**config.mk**
```make
export PLATFORM = ihp-sg13g2
export DESIGN_NAME = shiftreg_scan
export DESIGN_NICKNAME = d
export VERILOG_FILES = /design/src/rtl/snake_pkg.sv /design/src/rtl/shiftreg_store.sv /design/src/rtl/shiftreg_scan.sv
export SDC_FILE = /design/constraint.sdc
export NUM_CORES = 1
export LEC_CHECK = 0
export CAP_MARGIN = 25
export CORE_ASPECT_RATIO = 1.4
export CORE_MARGIN = 22
export CORE_UTILIZATION = 68
export DETAILED_ROUTE_END_ITERATION = 10
export DONT_BUFFER_PORTS = 1
export PLACE_DENSITY = 0.88
export SYNTH_ARGS = -nofsm -noshare
export SYNTH_HDL_FRONTEND = slang
export SYNTH_SLANG_ARGS = --single-unit
```
**constraint.sdc**
```tcl
create_clock -name clk -period 3.6 [get_ports clk]
set_input_delay 0.36 -clock clk [delete_from_list [all_inputs] [get_ports clk]]
set_output_delay 0.36 -clock clk [all_outputs]
set_load 0.01 [all_outputs]
```
**src/rtl/snake_pkg.sv**
```systemverilog
// Shared types and defaults for the snake body store and its scan port.
package snake_pkg;

    localparam int WIDTH_DEFAULT    = 2;
    localparam int DEPTH_DEFAULT    = 220;
    localparam int INIT_LEN_DEFAULT = 3;

    // One body segment entry at the default width.
    typedef logic [WIDTH_DEFAULT-1:0] seg_t;

    // Scan port sequencing: idle (pushes allowed) or streaming entries.
    typedef enum logic [0:0] {
        IDLE = 1'b0,
        SCAN = 1'b1
    } scan_state_e;

endpackage

```
**src/rtl/shiftreg_store.sv**
```systemverilog
// Body segment storage: a DEPTH-entry shift array, head at index 0, with
// read ports for the scan index and the tail index.
module shiftreg_store #(
    parameter int WIDTH = 2,
    parameter int DEPTH = 220,
    parameter int LEN_W = 8
) (
    input  logic             clk,
    input  logic             rst_n,
    input  logic             clear,
    input  logic             shift_en,
    input  logic [WIDTH-1:0] shift_data,
    input  logic [LEN_W-1:0] scan_idx,
    input  logic [LEN_W-1:0] tail_idx,
    output logic [WIDTH-1:0] head,
    output logic [WIDTH-1:0] scan_data,
    output logic [WIDTH-1:0] tail_data
);

    // Array index width; LEN_W is never narrower because it also counts DEPTH.
    localparam int IDX_W = (DEPTH > 1) ? $clog2(DEPTH) : 1;

    logic [WIDTH-1:0] mem_r [DEPTH];
    logic [WIDTH-1:0] scan_data_s;
    logic [WIDTH-1:0] tail_data_s;

    // Shift array: clear wipes every entry, a push moves everything one slot tailward.
    always_ff @(posedge clk or negedge rst_n) begin
        if (!rst_n) begin
            for (int i = 0; i < DEPTH; i++) begin
                mem_r[i] <= '0;
            end
        end else if (clear) begin
            for (int i = 0; i < DEPTH; i++) begin
                mem_r[i] <= '0;
            end
        end else if (shift_en) begin
            mem_r[0] <= shift_data;
            for (int i = 1; i < DEPTH; i++) begin
                mem_r[i] <= mem_r[i-1];
            end
        end
    end

    // Scan read mux; an out-of-range index reads as zero rather than aliasing.
    always_comb begin
        scan_data_s = '0;
        if (scan_idx < LEN_W'(DEPTH)) begin
            scan_data_s = mem_r[scan_idx[IDX_W-1:0]];
        end else begin
            scan_data_s = '0;
        end
    end

    // Tail read mux, same out-of-range protection as the scan port.
    always_comb begin
        tail_data_s = '0;
        if (tail_idx < LEN_W'(DEPTH)) begin
            tail_data_s = mem_r[tail_idx[IDX_W-1:0]];
        end else begin
            tail_data_s = '0;
        end
    end

    assign head      = mem_r[0];
    assign scan_data = scan_data_s;
    assign tail_data = tail_data_s;

endmodule

```
**src/rtl/shiftreg_scan.sv**
```systemverilog
// Snake body shift register with push handshake, deferred grow, tail-drop
// reporting and a head-to-tail ready/valid scan stream.
module shiftreg_scan
    import snake_pkg::*;
#(
    parameter int WIDTH    = $bits(seg_t),
    parameter int DEPTH    = DEPTH_DEFAULT,
    parameter int INIT_LEN = INIT_LEN_DEFAULT,
    localparam int LEN_W   = $clog2(DEPTH + 1)
) (
    input  logic             clk,
    input  logic             rst_n,
    input  logic             clear,
    input  logic             shift_valid,
    output logic             shift_ready,
    input  logic [WIDTH-1:0] shift_data,
    input  logic             grow,
    output logic [LEN_W-1:0] len,
    output logic [WIDTH-1:0] head,
    output logic [WIDTH-1:0] tail,
    output logic             tail_drop_valid,
    output logic [WIDTH-1:0] tail_drop_data,
    input  logic             scan_start,
    output logic             scan_busy,
    output logic             scan_valid,
    input  logic             scan_ready,
    output logic [WIDTH-1:0] scan_data,
    output logic             scan_last
);

    localparam logic [LEN_W-1:0] LEN_INIT = LEN_W'(INIT_LEN);
    localparam logic [LEN_W-1:0] LEN_MAX  = LEN_W'(DEPTH);

    scan_state_e      state_r;
    scan_state_e      state_nxt_s;
    logic [LEN_W-1:0] idx_r;
    logic [LEN_W-1:0] idx_nxt_s;
    logic [LEN_W-1:0] len_r;
    logic [LEN_W-1:0] len_nxt_s;
    logic             grow_pending_r;
    logic             grow_pending_nxt_s;
    logic             drop_valid_r;
    logic [WIDTH-1:0] drop_data_r;
    logic             push_s;
    logic             grow_eff_s;
    logic             drop_s;
    logic             ready_s;
    logic [LEN_W-1:0] last_idx_s;
    logic [WIDTH-1:0] tail_s;
    logic [WIDTH-1:0] head_s;
    logic [WIDTH-1:0] scan_data_s;

    // Pushes only while idle, so the length is frozen for the whole scan.
    assign ready_s    = (state_r == IDLE) && !clear;
    assign push_s     = shift_valid && ready_s;
    assign grow_eff_s = grow_pending_r || grow;
    assign last_idx_s = len_r - LEN_W'(1);

    shiftreg_store #(
        .WIDTH (WIDTH),
        .DEPTH (DEPTH),
        .LEN_W (LEN_W)
    ) u_store (
        .clk        (clk),
        .rst_n      (rst_n),
        .clear      (clear),
        .shift_en   (push_s),
        .shift_data (shift_data),
        .scan_idx   (idx_r),
        .tail_idx   (last_idx_s),
        .head       (head_s),
        .scan_data  (scan_data_s),
        .tail_data  (tail_s)
    );

    // Length / grow bookkeeping: a push consumes any pending grow, otherwise the tail drops.
    always_comb begin
        len_nxt_s          = len_r;
        grow_pending_nxt_s = grow_pending_r;
        drop_s             = 1'b0;
        if (push_s) begin
            grow_pending_nxt_s = 1'b0;
            if (grow_eff_s) begin
                if (len_r < LEN_MAX) begin
                    len_nxt_s = len_r + LEN_W'(1);
                end else begin
                    drop_s = 1'b1;
                end
            end else begin
                drop_s = 1'b1;
            end
        end else if (grow) begin
            grow_pending_nxt_s = 1'b1;
        end else begin
            grow_pending_nxt_s = grow_pending_r;
        end
    end

    // Scan FSM next state: start from idle, advance on each accepted beat.
    always_comb begin
        state_nxt_s = state_r;
        idx_nxt_s   = idx_r;
        case (state_r)
            IDLE: begin
                if (scan_start) begin
                    state_nxt_s = SCAN;
                    idx_nxt_s   = '0;
                end else begin
                    state_nxt_s = IDLE;
                end
            end
            SCAN: begin
                if (scan_ready) begin
                    if (idx_r == last_idx_s) begin
                        state_nxt_s = IDLE;
                        idx_nxt_s   = '0;
                    end else begin
                        idx_nxt_s = idx_r + LEN_W'(1);
                    end
                end else begin
                    idx_nxt_s = idx_r;
                end
            end
            default: begin
                state_nxt_s = IDLE;
                idx_nxt_s   = '0;
            end
        endcase
    end

    // Control state registers; clear restores the reset image.
    always_ff @(posedge clk or negedge rst_n) begin
        if (!rst_n) begin
            state_r        <= IDLE;
            idx_r          <= '0;
            len_r          <= LEN_INIT;
            grow_pending_r <= 1'b0;
        end else if (clear) begin
            state_r        <= IDLE;
            idx_r          <= '0;
            len_r          <= LEN_INIT;
            grow_pending_r <= 1'b0;
        end else begin
            state_r        <= state_nxt_s;
            idx_r          <= idx_nxt_s;
            len_r          <= len_nxt_s;
            grow_pending_r <= grow_pending_nxt_s;
        end
    end

    // Tail-drop report: one-cycle pulse carrying the pre-push tail entry.
    always_ff @(posedge clk or negedge rst_n) begin
        if (!rst_n) begin
            drop_valid_r <= 1'b0;
            drop_data_r  <= '0;
        end else if (clear) begin
            drop_valid_r <= 1'b0;
            drop_data_r  <= '0;
        end else begin
            drop_valid_r <= drop_s;
            if (drop_s) begin
                drop_data_r <= tail_s;
            end
        end
    end

    assign shift_ready     = ready_s;
    assign len             = len_r;
    assign head            = head_s;
    assign tail            = tail_s;
    assign tail_drop_valid = drop_valid_r;
    assign tail_drop_data  = drop_data_r;
    assign scan_busy       = (state_r == SCAN);
    assign scan_valid      = (state_r == SCAN);
    assign scan_data       = scan_data_s;
    assign scan_last       = (state_r == SCAN) && (idx_r == last_idx_s);

endmodule
```
**ihp-sg13g2_excerpts/config.mk**
```make
# From ihp-sg13g2/config.mk (excerpt)
# A value set with ?= is a default, which the design's own settings replace.
export DONT_USE_CELLS += \
sg13g2_lgcp_1 \
sg13g2_sighold \
sg13g2_slgcp_1 \
sg13g2_dfrbp_2
export IO_PLACER_V ?= Metal2
export IO_PLACER_H ?= Metal3
export MIN_ROUTING_LAYER    ?= Metal2
export MAX_ROUTING_LAYER    ?= Metal5
```
**ihp-sg13g2_excerpts/tech.lef**
```lef
# From ihp-sg13g2/lef/sg13g2_tech.lef (excerpt)
LAYER Metal1
  TYPE ROUTING ;
  DIRECTION HORIZONTAL ;
  PITCH 0.42 ;
  WIDTH 0.16 ;
END Metal1
LAYER Metal2
  TYPE ROUTING ;
  DIRECTION VERTICAL ;
  PITCH 0.48 ;
  WIDTH 0.20 ;
END Metal2
LAYER Metal3
  TYPE ROUTING ;
  DIRECTION HORIZONTAL ;
  PITCH 0.42 ;
  WIDTH 0.20 ;
END Metal3
LAYER Metal4
  TYPE ROUTING ;
  DIRECTION VERTICAL ;
  PITCH 0.48 ;
  WIDTH 0.20 ;
END Metal4
LAYER Metal5
  TYPE ROUTING ;
  DIRECTION HORIZONTAL ;
  PITCH 0.42 ;
  WIDTH 0.20 ;
END Metal5
# From ihp-sg13g2/lef/sg13g2_stdcell.lef (excerpt)
SITE CoreSite
  CLASS CORE ;
  SIZE 0.48 BY 3.78 ;
END CoreSite
```
**ihp-sg13g2_excerpts/setRC.tcl**
```tcl
# From ihp-sg13g2/setRC.tcl (excerpt)
# kohm/um and pF/um, for estimates until the routed wires are extracted.
set_layer_rc -layer Metal2 -resistance 2.53519E-03 -capacitance 1.69121E-04
set_layer_rc -layer Metal3 -resistance 1.54329E-03 -capacitance 1.82832E-04
set_layer_rc -layer Metal4 -resistance 6.31424E-04 -capacitance 1.66454E-04
set_layer_rc -layer Metal5 -resistance 6.84051E-04 -capacitance 8.57431E-05
set_wire_rc -signal -resistance 2.07259E-03 -capacitance 1.73072E-04
set_wire_rc -clock -resistance 2.48603E-03 -capacitance 1.44812E-04
```
**ihp-sg13g2_excerpts/cells.lib**
```liberty
/* An excerpt, not the whole library; the values are those that the flow read. Cells: for some kinds
   of gate, the type with the most total area after synthesis. It also covers part of the worst
   setup path after synthesis. Some of that path's arcs have their delay table, with only the index
   points near the path's slews and loads. Where several tables fit an arc's edges, the slowest sets
   its delay; tables that set no delay on this path are left out. Other cells, attributes and tables
   are omitted. */
/* ihp-sg13g2/lib/sg13g2_stdcell_typ_1p20V_25C.lib */
library (sg13g2_stdcell_typ_1p20V_25C) {
  delay_model : table_lookup;
  capacitive_load_unit (1,pf);
  leakage_power_unit : "1pW";
  time_unit : "1ns";
  voltage_unit : "1V";
  input_threshold_pct_fall : 50;
  input_threshold_pct_rise : 50;
  nom_temperature : 25;
  nom_voltage : 1.2;
  output_threshold_pct_fall : 50;
  output_threshold_pct_rise : 50;
  slew_lower_threshold_pct_fall : 20;
  slew_lower_threshold_pct_rise : 20;
  slew_upper_threshold_pct_fall : 80;
  slew_upper_threshold_pct_rise : 80;
  operating_conditions (sg13g2_stdcell_typ_1p20V_25C) {
    process : 1;
    temperature : 25;
    voltage : 1.2;
  }
  lu_table_template (TIMING_DELAY_7x7ds1) {
    variable_1 : input_net_transition;
    variable_2 : total_output_net_capacitance;
  }
  cell (sg13g2_a22oi_1) {
    area : 10.8486;
    pin (Y) {
      direction : "output";
      function : "!((A1*A2)+(B1*B2))";
      max_capacitance : 0.3;
      timing () {
        related_pin : "B1";
        timing_sense : negative_unate;
        timing_type : combinational;
        when : "(A1 * !A2)";
        cell_rise (TIMING_DELAY_7x7ds1) {
          index_1 ("0.0186, 0.0966");
          index_2 ("0.001, 0.0234");
          values ( \
            "0.0570122, 0.189285", \
            "0.0875936, 0.225227" \
          );
        }
      }
    }
    pin (A1) {
      direction : "input";
      capacitance : 0.00310361;
    }
    pin (A2) {
      direction : "input";
      capacitance : 0.00309569;
    }
    pin (B1) {
      direction : "input";
      capacitance : 0.00303787;
    }
    pin (B2) {
      direction : "input";
      capacitance : 0.00301539;
    }
  }
  cell (sg13g2_buf_1) {
    area : 7.2576;
    pin (X) {
      direction : "output";
      function : "A";
      max_capacitance : 0.3;
      timing () {
        related_pin : "A";
        timing_sense : positive_unate;
        timing_type : combinational;
        cell_rise (TIMING_DELAY_7x7ds1) {
          index_1 ("0.0186, 0.0966, 0.174");
          index_2 ("0.001, 0.0234, 0.039");
          values ( \
            "0.0497009, 0.115315, 0.158891", \
            "0.0829743, 0.149228, 0.192875", \
            "0.103788, 0.170779, 0.214343" \
          );
        }
      }
    }
    pin (A) {
      direction : "input";
      capacitance : 0.00226339;
    }
  }
  cell (sg13g2_buf_2) {
    area : 9.072;
    pin (X) {
      direction : "output";
      function : "A";
      max_capacitance : 0.6;
      timing () {
        related_pin : "A";
        timing_sense : positive_unate;
        timing_type : combinational;
        cell_rise (TIMING_DELAY_7x7ds1) {
          index_1 ("0.0186, 0.0966, 0.174");
          index_2 ("0.0468, 0.078, 0.1296, 0.216");
          values ( \
            "0.126202, 0.169967, 0.241918, 0.362315", \
            "0.164723, 0.20844, 0.280341, 0.400506", \
            "0.190429, 0.234213, 0.306203, 0.42641" \
          );
        }
      }
    }
    pin (A) {
      direction : "input";
      capacitance : 0.00261926;
    }
  }
  cell (sg13g2_dfrbpq_1) {
    area : 48.9888;
    cell_leakage_power : 510.516;
    pin (Q) {
      direction : "output";
      function : "IQ";
      max_capacitance : 0.3;
      timing () {
        related_pin : "CLK";
        timing_sense : non_unate;
        timing_type : rising_edge;
        cell_rise (TIMING_DELAY_7x7ds1) {
          index_1 ("0.0186, 0.0966, 0.174");
          index_2 ("0.001, 0.0234");
          values ( \
            "0.156312, 0.221556", \
            "0.193883, 0.259702", \
            "0.219552, 0.28525" \
          );
        }
      }
    }
    pin (CLK) {
      direction : "input";
      capacitance : 0.00276968;
    }
    pin (D) {
      direction : "input";
      capacitance : 0.00141962;
    }
    pin (RESET_B) {
      direction : "input";
      capacitance : 0.00508666;
    }
    ff (IQ,IQN) {
      clear : "RESET_B'";
      clocked_on : "CLK";
      next_state : "D";
    }
  }
  cell (sg13g2_mux4_1) {
    area : 38.1024;
    cell_leakage_power : 464.975;
    pin (X) {
      direction : "output";
      function : "(A0*(!S0*!S1))+(A1*(S0*!S1))+(A2*(!S0*S1))+(A3*(S0*S1))";
      max_capacitance : 0.3;
      timing () {
        related_pin : "A3";
        timing_sense : positive_unate;
        timing_type : combinational;
        cell_fall (TIMING_DELAY_7x7ds1) {
          index_1 ("0.0186, 0.0966, 0.174");
          index_2 ("0.001, 0.0234, 0.039");
          values ( \
            "0.171646, 0.252591, 0.292632", \
            "0.202228, 0.283032, 0.323331", \
            "0.227146, 0.308496, 0.348614" \
          );
        }
      }
      timing () {
        related_pin : "S0";
        timing_sense : negative_unate;
        timing_type : combinational;
        when : "(A2 * !A3 * S1)";
        cell_fall (TIMING_DELAY_7x7ds1) {
          index_1 ("0.174, 0.3294, 0.6408");
          index_2 ("0.001, 0.0234");
          values ( \
            "0.259685, 0.3404", \
            "0.296848, 0.377372", \
            "0.352369, 0.433161" \
          );
        }
      }
    }
    pin (A0) {
      direction : "input";
      capacitance : 0.0027824;
    }
    pin (A1) {
      direction : "input";
      capacitance : 0.00275974;
    }
    pin (A2) {
      direction : "input";
      capacitance : 0.00278105;
    }
    pin (A3) {
      direction : "input";
      capacitance : 0.00284281;
    }
    pin (S0) {
      direction : "input";
      capacitance : 0.00824878;
    }
    pin (S1) {
      direction : "input";
      capacitance : 0.00501805;
    }
  }
  cell (sg13g2_nand3_1) {
    area : 9.072;
    pin (Y) {
      direction : "output";
      function : "!(A*B*C)";
      max_capacitance : 0.3;
      timing () {
        related_pin : "B";
        timing_sense : negative_unate;
        timing_type : combinational;
        cell_fall (TIMING_DELAY_7x7ds1) {
          index_1 ("0.0186, 0.0966");
          index_2 ("0.001, 0.0234, 0.039");
          values ( \
            "0.0533148, 0.188643, 0.281644", \
            "0.0793009, 0.223065, 0.316535" \
          );
        }
      }
    }
    pin (A) {
      direction : "input";
      capacitance : 0.00287977;
    }
    pin (B) {
      direction : "input";
      capacitance : 0.00300949;
    }
    pin (C) {
      direction : "input";
      capacitance : 0.00297917;
    }
  }
  cell (sg13g2_o21ai_1) {
    area : 9.072;
    cell_leakage_power : 126.64;
    pin (Y) {
      direction : "output";
      function : "!((A1+A2)*B1)";
      max_capacitance : 0.3;
    }
    pin (A1) {
      direction : "input";
      capacitance : 0.00337155;
    }
    pin (A2) {
      direction : "input";
      capacitance : 0.0033406;
    }
    pin (B1) {
      direction : "input";
      capacitance : 0.00320963;
    }
  }
}
```
Cells and area after synthesis, for the excerpt's cell types
{"lib_cell": "dfrbpq_1", "n": 461, "total_area_um2": 22583.8}
{"lib_cell": "mux4_1", "n": 224, "total_area_um2": 8534.9}
{"lib_cell": "o21ai_1", "n": 475, "total_area_um2": 4309.2}
{"lib_cell": "buf_1", "n": 215, "total_area_um2": 1560.4}
{"lib_cell": "buf_2", "n": 37, "total_area_um2": 335.7}
{"lib_cell": "a22oi_1", "n": 28, "total_area_um2": 303.8}
{"lib_cell": "nand3_1", "n": 29, "total_area_um2": 263.1}
{"lib_cell": "types not in the excerpt (27)", "n": 1224, "total_area_um2": 11136.8}
{"lib_cell": "total", "n": 2693, "total_area_um2": 49027.7}

Cell delays on the worst setup path before layout
OpenSTA, ideal clock, no wires.
{"block": "synth_path_start", "path_kind": "reg2out", "launch_clock_arrival_ns": 0.0000}
{"lib_cell": "dfrbpq_1", "pins": "CLK->Q", "edges": "rise->rise", "input_slew_ns": 0.0000, "fanout": 1, "output_load_pF": 0.0023, "cell_delay_ns": 0.1511, "t_out_ns": 0.1511}
{"lib_cell": "buf_1", "pins": "A->X", "edges": "rise->rise", "input_slew_ns": 0.0221, "fanout": 6, "output_load_pF": 0.0141, "cell_delay_ns": 0.0897, "t_out_ns": 0.2408}
{"lib_cell": "buf_2", "pins": "A->X", "edges": "rise->rise", "input_slew_ns": 0.0669, "fanout": 10, "output_load_pF": 0.0549, "cell_delay_ns": 0.1615, "t_out_ns": 0.4023}
{"lib_cell": "buf_2", "pins": "A->X", "edges": "rise->rise", "input_slew_ns": 0.1207, "fanout": 10, "output_load_pF": 0.0983, "cell_delay_ns": 0.2448, "t_out_ns": 0.6470}
{"lib_cell": "mux4_1", "pins": "S0->X", "edges": "rise->fall", "input_slew_ns": 0.2084, "fanout": 1, "output_load_pF": 0.0027, "cell_delay_ns": 0.2741, "t_out_ns": 0.9211}
{"lib_cell": "mux4_1", "pins": "A1->X", "edges": "fall->fall", "input_slew_ns": 0.0404, "fanout": 1, "output_load_pF": 0.0028, "cell_delay_ns": 0.1767, "t_out_ns": 1.0978}
{"lib_cell": "mux4_1", "pins": "A3->X", "edges": "fall->fall", "input_slew_ns": 0.0452, "fanout": 1, "output_load_pF": 0.0029, "cell_delay_ns": 0.1890, "t_out_ns": 1.2868}
{"lib_cell": "a22oi_1", "pins": "B1->Y", "edges": "fall->rise", "input_slew_ns": 0.0404, "fanout": 1, "output_load_pF": 0.0031, "cell_delay_ns": 0.0782, "t_out_ns": 1.3650}
{"lib_cell": "nand3_1", "pins": "B->Y", "edges": "rise->fall", "input_slew_ns": 0.0694, "fanout": 1, "output_load_pF": 0.0100, "cell_delay_ns": 0.1268, "t_out_ns": 1.4918}
{"block": "synth_capture", "t_arrival_ns": 1.4918, "t_required_ns": 3.2400, "setup_slack_ns": 1.7482}

==> impl_results.md <==
- Status: finished with violations
- Violations in the final reports: fanout limit
- Post-CTS setup buffers: 0
- Share of the clock period used by the worst path after layout: 86.3%
- Placed cell count: ~2700
- Global-route wire length before repair: 157 mm
- CP required: 3.24 ns
- Hold bufs inserted after CTS: 0
- Register area share after synthesis: a little under half
- Clock network latency to the later pin of the worst-skew pair: roughly 0.32 ns
- Chip width: 271 um
- Count of cells resized by post-cts repair: 0
- Clock tree from TritonCTS: built
- Worst hold path cell count: 1
- Worst supply voltage drop on vdd: 0.00625 V
- Fraction of synthesized cell area taken by the top area cell type: 46.1%
- Deepest level of the CTS H-tree: 4
- Clock tree root driver cell: sg13g2_buf_16
- Number of synthesized register bits: 461
- DIE AREA: roughly 0.1 mm^2
- CP Max Fanout: 8
- Final Net Count: around 2800
- Synth Instances: 2693
- Endpoint of the lowest-slack register-to-register path: tail_drop_data[0]$_DFFE_PN0P_
- CTS sink cnt: 461
- Critical path launch point type: flop
- Final hold violation count: 0
- Syn Area/Cell: 18.2 um^2
- Most frequent cells in the layout: 475 x sg13g2_o21ai_1, 470 x sg13g2_nand2_1, 461 x sg13g2_dfrbpq_1, 449 x sg13g2_nand2b_1, 265 x sg13g2_buf_1
- Cell accounting for the most synthesized area: sg13g2_dfrbpq_1
- Max-slew violation count: 0
- Number of global-route vias before repair: 21100
- Clock transition at the registers of the reported paths: about 0.030 ns
- Post-Route Setup TNS: 0 ns
- Worst R2R Setup Slack: 0.89 ns
- Cell Chain, Critical Path: buf_1, buf_1, buf_1, buf_1, buf_1, mux4_1, mux2_1, o21ai_1, a21oi_1, a221oi_1, a221oi_1
- Tap Cells: 0
- Global routing usage summed across all routing layers: a little over an eighth
- Type of the worst min-delay path: in -> reg
- Leading post-synthesis cells by cell area: sg13g2_dfrbpq_1 46%, sg13g2_mux4_1 17%, sg13g2_o21ai_1 8.8%
- Max-Slew Margin vs Limit: 67.6%
- Max clock buf depth: 3
- Number of warning messages in the yosys log: 1
- CP Buf/Inv Count: 5
- Most common cell after layout, fill and taps aside: sg13g2_o21ai_1
- Core Box Area: 0.0711 mm^2
- Area growth from synthesis to final layout: 7.46%
- TritonCTS buffer count: 75
- Type of destination of the critical path: output port
- Worst hold path endpoint: scan_busy$_DFF_PN0_
- Placement Rows: 83
- Pins over their fanout limit: 1
- Post-Syn Nets: 2702
- Depth of the worst register-to-register path: 10
- Transition time of the tightest slew-check pin: 0.812 ns
- Power density relative to cell area: 244 mW/mm^2
- Classification of the worst setup path: reg -> out
- Post-route antenna net violation count: 0
- Unrepaired setup endpoints after global routing: no
- Congestion Overflow GR: 0
- Crit Reg-Reg Startpoint: len[0]$_DFFE_PN1P_
- Final total power: 12.8 mW
- Number of unique standard cell types used by synthesis: 34
- Initial DRC count: 2656
- Leakage power summed over all cells: 1540 nW
- Startpoint of the worst hold path: clear
- Drt drc: 0
- Wirelength per Cell: 37.3 um
- Netlist Area Pre-Place: 0.0490 mm^2
- Count of vias placed by the detailed router: 22800
- Maximum number of pins on one net before global-route repair: approximately 460
- Largest stage delay on the critical path: 0.30 ns
- Diode insertion count for antenna repair: 0
- Sum of routed wire length over all layers: between 100 and 150 mm
- Vias per cell: 8.18
- Data arrival time at the worst-slack endpoint: 2.75 ns
- Number of buffers added on ports: 0
- Total half-perimeter wirelength after legalization and detailed placement: 69.6 mm
- Kind of cell with the highest combined delay on the critical path: buffers and inverters
- Initial Util: 69.0%
- Initial DRT Pass Iterations: 5
- Final cell count without fillers: 2788
- CP most frequent cell: sg13g2_buf_1
- Period minus WS final: slightly above 3 ns
- Die height: 362 um
- Number of endpoints failing setup at the final stage: 0
- Worst-path cell with the longest stage delay: sg13g2_mux4_1
- Routability Congestion: 0.515
- I/O pin count: 30
- Number of max-cap violations: 0
- Fraction of layout instances using a drive strength above 1: 3.73%
- Antenna violations before repair: 0
- Post-route clock skew: 0.0128 ns
- Maximum achievable frequency: 322 MHz
-- cell usage after synthesis (all sizes together) --
master,count
and4,2
and3,2
buf,262
nor3,22
nand3b,9
nand2b,449
a21oi,33
a21o,4
nor4,7
a221oi,24
nand2,470
inv,19
and2,14
nor2b,13
or3,3
or2,5
nand4,8
mux4,224
dfrbpq,461
or4,3
xnor2,23
xor2,6
mux2,52
nor2,46
o21ai,475
nand3,29
a22oi,28
-- through the flow --
| step | setup WS (ns) | hold WS (ns) | area [um^2] | utilization [%] |
|---|---|---|---|---|
| after CTS | 0.483 | 0.0747 | 52700 | 74.1 |
| final | 0.492 | 0.133 | 52700 | 74.1 |
| after global placement | 0.944 | 0.291 | 49000 | 68.9 |
| after global routing | 0.288 | 0.0978 | 52700 | 74.1 |
| after floorplan | 1.75 | 0.280 | 49000 | - |
| after detailed placement | 0.857 | 0.299 | 49000 | 68.9 |
-- logic make-up after synthesis --
| group | after synthesis | share of synthesized area [%] |
|---|---|---|
| and+or+nand+nor | 1082 | 18.5 |
| AOI/OAI and AO/OA | 564 | 10.8 |
| DFF | 461 | 46.1 |
| buffers and inverters | 281 | 4.45 |
| muxes | 276 | 19.3 |
| xor gates and xnor gates | 29 | 0.859 |
-- how the worst max path moves through the flow --
stage                                    start           end  slack [ns]  cells after the start
after floorplan           idx_r[0]$_DFFE_PN0P_  scan_data[1]        1.75                      8
after global placement      len[1]$_DFFE_PN1P_       tail[0]        0.94                     11
after detailed placement    len[1]$_DFFE_PN1P_       tail[0]        0.86                     11
after CTS                   len[1]$_DFFE_PN1P_       tail[0]        0.48                     11
after global routing        len[1]$_DFFE_PN1P_       tail[0]        0.29                     11
final                       len[1]$_DFFE_PN1P_       tail[0]        0.49                     11
-- flip-flops by register name (all words and copies together) (netlist names) --
name,count
len,8
tail_drop_valid,1
tail_drop_data,2
idx_r,8
u_store.mem_r,438
scan_busy,1
u_store.head,2
grow_pending_r,1
-- power breakdown --
part / switching, mW / internal [mW]
Sequential: 0.0123 / 6.95
Combinational: 0.359 / 0.618
Clock: 1.61 / 3.29
-- routing by layer --
metal / global-route usage, % / vias up / wire length, um
Metal2: 36.5 / 10800 / 51500
Metal4: 1.82 / 33 / 12400
Metal1: - / 10200 / -
Metal3: 17.8 / 1717 / 39800
Metal5: 0 / - / 156
-- area by class of cell --
class / count / area [um^2]
Clock buffer: 82 / 3700
Fill cell: 2601 / 18400
Inverter: 19 / 103
Multi-Input combinational cell: 1951 / 24300
Sequential cell: 461 / 22600
Timing Repair Buffer: 275 / 2040
(Power assumes the default switching activity.)
